===== src/rtl/cmp_monitor_if.sv =====
// Bundle of comparator sample inputs and filtered relation outputs between
// the comparator-side driver and the debounced result tracker.
interface cmp_monitor_if #(
    parameter int CNT_W = 8
);
    logic             in_valid;
    logic             g;
    logic             e;
    logic             l;
    logic             clear;
    logic [1:0]       state;
    logic             rise_evt;
    logic             fall_evt;
    logic [CNT_W-1:0] up_cnt;
    logic [CNT_W-1:0] down_cnt;
    logic             err;

    modport master (
        output in_valid, g, e, l, clear,
        input  state, rise_evt, fall_evt, up_cnt, down_cnt, err
    );

    modport slave (
        input  in_valid, g, e, l, clear,
        output state, rise_evt, fall_evt, up_cnt, down_cnt, err
    );
endinterface


===== src/rtl/cmp_monitor.sv =====
// Debounced tracker for the g/e/l outputs of a magnitude comparator.
// Filters raw samples into a stable BELOW/EQUAL/ABOVE relation, pulses on
// crossings, keeps saturating crossing counters and a sticky illegal-code flag.
module cmp_monitor #(
    parameter int DEBOUNCE = 3,
    parameter int CNT_W    = 8
) (
    input  logic          clk,
    input  logic          rst_n,
    cmp_monitor_if.slave  mon
);
    localparam int RUN_W = (DEBOUNCE < 2) ? 1 : $clog2(DEBOUNCE + 1);
    localparam logic [RUN_W-1:0] RUN_MAX = RUN_W'(DEBOUNCE);
    localparam logic [CNT_W-1:0] CNT_MAX = '1;

    typedef enum logic [1:0] {
        REL_UNKNOWN = 2'b00,
        REL_BELOW   = 2'b01,
        REL_EQUAL   = 2'b10,
        REL_ABOVE   = 2'b11
    } rel_t;

    rel_t             state_q, state_d;
    rel_t             cand_q, cand_d;
    rel_t             sample_code;
    logic             sample_legal;
    logic [RUN_W-1:0] run_q, run_d;
    logic             rise_q, rise_d;
    logic             fall_q, fall_d;
    logic [CNT_W-1:0] up_q, up_d;
    logic [CNT_W-1:0] down_q, down_d;
    logic             err_q, err_d;

    // Decode the one-hot comparator result; anything not exactly one-hot is illegal.
    always_comb begin
        sample_legal = 1'b1;
        sample_code  = REL_UNKNOWN;
        case ({mon.g, mon.e, mon.l})
            3'b001:  sample_code = REL_BELOW;
            3'b010:  sample_code = REL_EQUAL;
            3'b100:  sample_code = REL_ABOVE;
            default: sample_legal = 1'b0;
        endcase
    end

    // Next-state: run tracking, state qualification, crossing events and counters.
    always_comb begin
        state_d = state_q;
        cand_d  = cand_q;
        run_d   = run_q;
        rise_d  = 1'b0;
        fall_d  = 1'b0;
        up_d    = up_q;
        down_d  = down_q;
        err_d   = err_q;

        if (mon.in_valid) begin
            if (sample_legal) begin
                if (sample_code == cand_q) begin
                    run_d = (run_q >= RUN_MAX) ? RUN_MAX : run_q + 1'b1;
                end else begin
                    cand_d = sample_code;
                    run_d  = RUN_W'(1);
                end

                if ((run_d == RUN_MAX) && (cand_d != state_q)) begin
                    state_d = cand_d;
                    if (state_q != REL_UNKNOWN) begin
                        if (cand_d > state_q) begin
                            rise_d = 1'b1;
                            if (up_q != CNT_MAX) begin
                                up_d = up_q + 1'b1;
                            end
                        end else begin
                            fall_d = 1'b1;
                            if (down_q != CNT_MAX) begin
                                down_d = down_q + 1'b1;
                            end
                        end
                    end
                end
            end else begin
                run_d = '0;
                err_d = 1'b1;
            end
        end

        if (mon.clear) begin
            up_d   = '0;
            down_d = '0;
            err_d  = 1'b0;
        end
    end

    // State register with asynchronous active-low reset.
    always_ff @(posedge clk or negedge rst_n) begin
        if (!rst_n) begin
            state_q <= REL_UNKNOWN;
            cand_q  <= REL_UNKNOWN;
            run_q   <= '0;
            rise_q  <= 1'b0;
            fall_q  <= 1'b0;
            up_q    <= '0;
            down_q  <= '0;
            err_q   <= 1'b0;
        end else begin
            state_q <= state_d;
            cand_q  <= cand_d;
            run_q   <= run_d;
            rise_q  <= rise_d;
            fall_q  <= fall_d;
            up_q    <= up_d;
            down_q  <= down_d;
            err_q   <= err_d;
        end
    end

    assign mon.state    = state_q;
    assign mon.rise_evt = rise_q;
    assign mon.fall_evt = fall_q;
    assign mon.up_cnt   = up_q;
    assign mon.down_cnt = down_q;
    assign mon.err      = err_q;
endmodule

===== src/flat_wrapper.sv =====
// flat-port wrapper written by rule: the top's interface ports become plain ports
module cmp_monitor_flat 
#(
    parameter int DEBOUNCE = 3,
    parameter int CNT_W    = 8
)
  (clk, rst_n, mon_in_valid, mon_g, mon_e, mon_l, mon_clear, mon_state, mon_rise_evt, mon_fall_evt, mon_up_cnt, mon_down_cnt, mon_err);
  cmp_monitor_if #(.CNT_W(CNT_W)) mon_i ();
  input  logic clk;
  input  logic rst_n;
  input wire logic [$bits(mon_i.in_valid)-1:0] mon_in_valid;
  input wire logic [$bits(mon_i.g)-1:0] mon_g;
  input wire logic [$bits(mon_i.e)-1:0] mon_e;
  input wire logic [$bits(mon_i.l)-1:0] mon_l;
  input wire logic [$bits(mon_i.clear)-1:0] mon_clear;
  output wire logic [$bits(mon_i.state)-1:0] mon_state;
  output wire logic [$bits(mon_i.rise_evt)-1:0] mon_rise_evt;
  output wire logic [$bits(mon_i.fall_evt)-1:0] mon_fall_evt;
  output wire logic [$bits(mon_i.up_cnt)-1:0] mon_up_cnt;
  output wire logic [$bits(mon_i.down_cnt)-1:0] mon_down_cnt;
  output wire logic [$bits(mon_i.err)-1:0] mon_err;
  assign mon_i.in_valid = mon_in_valid;
  assign mon_i.g = mon_g;
  assign mon_i.e = mon_e;
  assign mon_i.l = mon_l;
  assign mon_i.clear = mon_clear;
  assign mon_state = mon_i.state;
  assign mon_rise_evt = mon_i.rise_evt;
  assign mon_fall_evt = mon_i.fall_evt;
  assign mon_up_cnt = mon_i.up_cnt;
  assign mon_down_cnt = mon_i.down_cnt;
  assign mon_err = mon_i.err;
  cmp_monitor #(.DEBOUNCE(DEBOUNCE), .CNT_W(CNT_W)) u_core (.clk(clk), .rst_n(rst_n), .mon(mon_i));
endmodule

===== config.mk =====
export PLATFORM = ihp-sg13g2
export DESIGN_NAME = cmp_monitor_flat
export DESIGN_NICKNAME = d
export VERILOG_FILES = /design/src/rtl/cmp_monitor_if.sv /design/src/rtl/cmp_monitor.sv /design/src/flat_wrapper.sv
export SDC_FILE = /design/constraint.sdc
export NUM_CORES = 1
export LEC_CHECK = 0
export CELL_PAD_IN_SITES_DETAIL_PLACEMENT = 1
export CELL_PAD_IN_SITES_GLOBAL_PLACEMENT = 2
export CORE_UTILIZATION = 35
export CTS_CLUSTER_SIZE = 8
export DETAILED_ROUTE_END_ITERATION = 12
export DONT_BUFFER_PORTS = 1
export GPL_TIMING_DRIVEN = 0
export PLACE_DENSITY_LB_ADDON = 0.1
export REMOVE_ABC_BUFFERS = 1
export SLEW_MARGIN = 20
export SYNTH_ARGS = -nofsm -noshare
export SYNTH_HDL_FRONTEND = slang
export SYNTH_SLANG_ARGS = --single-unit
export TNS_END_PERCENT = 20

===== constraint.sdc =====
create_clock -name clk -period 1.8 [get_ports clk]
set_input_delay 0.36 -clock clk [delete_from_list [all_inputs] [get_ports clk]]
set_output_delay 0.36 -clock clk [all_outputs]
set_load 0.05 [all_outputs]

==> metrics.txt <==
Post-CTS Hold Buffers 0; Post CTS Setup Buffer Count 0; leakage 309 nW; number of stages on the worst setup path 7; Min-Delay Path Class in2reg; # DRC 0; Endpoint, Worst Hold u_core.mon.up_cnt[6]; initial antenna violation count 0; vias in the first global route ~1300; sw frac 0.182; CTS tree built; r2r endpoint u_core.mon.up_cnt[2]; TritonCTS buffer count 5; Hold Crit Start mon_clear; Die Y between 100 and 150 um; synthesized area approximately 2800 um^2; Syn Area/Cell approximately 16 um^2; fin crit share 0.839; placed cell areas 2660 um^2; DP HPWL ~3.8 mm; Syn. warnings 1; worst r2r path cells 7; # nets final 180; Tmin final between 1.5 and 2 ns; register bit total from synthesis 25; CP top delay family simple AND/OR/NAND/NOR gates; CP required roughly 1.9 ns; fraction of layout cells with a size suffix above 1 0.0460; max-fanout violation count 0; fill count 553; FMAX between 600 and 700 MHz; worst slew pin tran about 0.34 ns; initial DRC count between 50 and 60; Clk Latency, worst-skew pair approximately 0.20 ns; # clock sinks 25; clock root cell buf_4; VDD IR max 1.95 mV; clock share of power 0.212; Final Wtd Congestion around 0.47; placed cell count between 150 and 200; Cell variety after synth 32; Startpoint Class register; Slew Limit Fails 0; register area share after synthesis 0.431; critical path's largest stage delay approximately 0.23 ns; CP Max Fanout 8; Detailed Routing Iterations Pass 1 4; core area around 7800 um^2; dominant cells by area after synthesis dfrbpq_1 (43%), mux2_1 (7.7%), nor2_1 (5.1%); starting density of the core 0.364; Max-slew headroom 0.866; hold path depth 1; Max clock buf depth 2; crit-path cells xor2_1 > nor4_1 > nor4_2 > buf_1 > buf_1 > nor4_1 > mux2_1; number of I/O pins 28; Setup Skew between 0.006 and 0.007 ns; run status completed; type of the worst setup path reg2reg; Buf/Inv on CP 2; RSZ-0062 raised after global routing false; first-pass GRT wire length 8.51 mm; PortBufs 0; Clock Pin Slew Worst Setup and Hold Paths 0.05 ns; sequential power share 0.712; antenna viol nets, final 0; max-cap viol count 0; total global-route track usage 0.0481; routed vias approximately 1200; P&R area growth vs syn -3.32%; power per cell area just over 400 nW/um^2; antenna diode count 0; synthesized netlist cell count 174; setup TNS 0 ns; Worst Setup End Kind register; Int Pwr ~0.00091 W; htree depth 2; largest net degree at the start of global routing 30; Well Taps 0; Synth top area share 0.431; r2r startpoint u_core.cand_q[1]; highest-delay cell along the critical path dfrbpq_1; aggregate global routing overflow 0; vias per cell between 7 and 8; wire per inst 29.7 um; DRT Wirelength slightly above 5 mm; die area between 15000 and 20000 um^2; Layout Cells excl Fill 174; largest area contributor in the netlist dfrbpq_1; row count 23; combinational power share 0.076; final instance area about 2700 um^2; DIE WIDTH around 130 um; Critical Path AT roughly 1.6 ns; post_cts resized 0; Fin. Hold Viols 0; # setup viols final 0; R2R setup slack approximately 0.29 ns; switching power 0.000204 W
## through the flow
stage | hold WS [ns] | setup slack (ns) | total power, W | util
2_1_floorplan | 0.290 | 0.486 | 0.000862 | -
3_3_place_gp | 0.301 | 0.169 | 0.000883 | 0.338
3_5_place_dp | 0.310 | 0.175 | 0.000894 | 0.341
4_1_cts | 0.214 | 0.293 | 0.00113 | 0.352
5_1_grt | 0.209 | 0.181 | 0.00116 | 0.352
6_report | 0.214 | 0.290 | 0.00112 | 0.352
## logic make-up after synthesis
family,synth area share
and+or+nand+nor,0.311
DFF,0.431
AOI/OAI and AO/OA,0.0791
buffers and inverters,0.0855
muxes,0.0836
xor gates and xnor gates,0.0102
## synthesized netlist by cell type
cell,n
nand3_1,9
a22oi_1,3
a21oi_1,11
nand2b_1,1
nand4_1,6
or2_1,3
and4_1,5
nor2b_1,16
buf_8,3
nor4_1,8
xor2_1,2
dlygate4sd2_1,1
buf_1,1
inv_1,7
buf_2,1
and2_1,6
mux2_1,12
buf_4,4
nand2_1,10
or4_1,2
nor3_1,4
nand3b_1,1
dfrbpq_1,25
o21ai_1,4
and3_1,1
mux2_2,1
buf_16,1
nor2_1,20
nand2_2,1
a21o_1,1
a221oi_1,3
nor4_2,1
## power by group through the flow
stage / Sequential (W) / Clock (W) / Combinational, W
final: 0.000797 / 0.000237 / 0.0000848
after global routing: 0.000798 / 0.000270 / 0.0000974
after CTS: 0.000796 / 0.000248 / 0.0000862
after detailed placement: 0.000808 / 0 / 0.0000859
after global placement: 0.000806 / 0 / 0.0000764
after floorplan: 0.000802 / 0 / 0.0000595
## sequential cells by signal, indices dropped and copies added, names as in the netlist
signal	flops
u_core.cand_q	2
u_core.mon.err	1
u_core.mon.fall_evt	1
u_core.run_q	2
u_core.mon.rise_evt	1
u_core.mon.state	2
u_core.mon.up_cnt	8
u_core.mon.down_cnt	8
## cells in the final DEF (no fill, tap or decap), types with 2 or more instances in the layout
cell type,instances
or4_1,2
o21ai_1,4
or2_1,3
xor2_1,2
buf_4,5
a22oi_1,3
nor2_1,20
and4_1,5
a221oi_1,3
and2_1,6
nand3_1,9
a21oi_1,11
inv_1,10
nor3_1,4
nand2_1,10
nor4_1,8
buf_1,3
dfrbpq_1,25
nor2b_1,16
nand4_1,6
mux2_1,12
## worst reg2reg max path, delay by kind of cell (launching register included)
family / cells / stage delay, ns
and+or+nand+nor: 3 / 0.52
buffers and inverters: 2 / 0.33
DFF: 1 / 0.23
muxes: 1 / 0.20
xor gates and xnor gates: 1 / 0.12
## area by class of cell
| type | instances | area (um^2) | share of cell area |
|---|---|---|---|
| clock buffers | 5 | 72.6 | 0.0264 |
| inverters | 7 | 38.1 | 0.0139 |
| repair buffers | 3 | 21.8 | 0.00792 |
| multi-input cells | 131 | 1380 | 0.500 |
| flip-flops and latches | 25 | 1220 | 0.446 |
| clock inverters | 3 | 16.3 | 0.00594 |
## per-layer routing
layer	up-vias	track usage	routed length [um]
Metal2	583	0.114	2680
Metal5	-	0	0
Metal1	638	-	-
Metal4	0	0	36
Metal3	4	0.0817	2450
## worst max path at each step
| stage | from | to | slack (ns) |
|---|---|---|---|
| floorplan | mon_e | u_core.mon.down_cnt[1] | 0.49 |
| global placement | mon_g | u_core.mon.down_cnt[6] | 0.17 |
| detailed placement | mon_e | u_core.mon.up_cnt[2] | 0.17 |
| CTS | u_core.cand_q[1] | u_core.mon.up_cnt[2] | 0.29 |
| global route | u_core.cand_q[1] | u_core.mon.up_cnt[2] | 0.18 |
| finish | u_core.cand_q[1] | u_core.mon.up_cnt[2] | 0.29 |
Note: power is estimated with default switching activity, not from simulation.
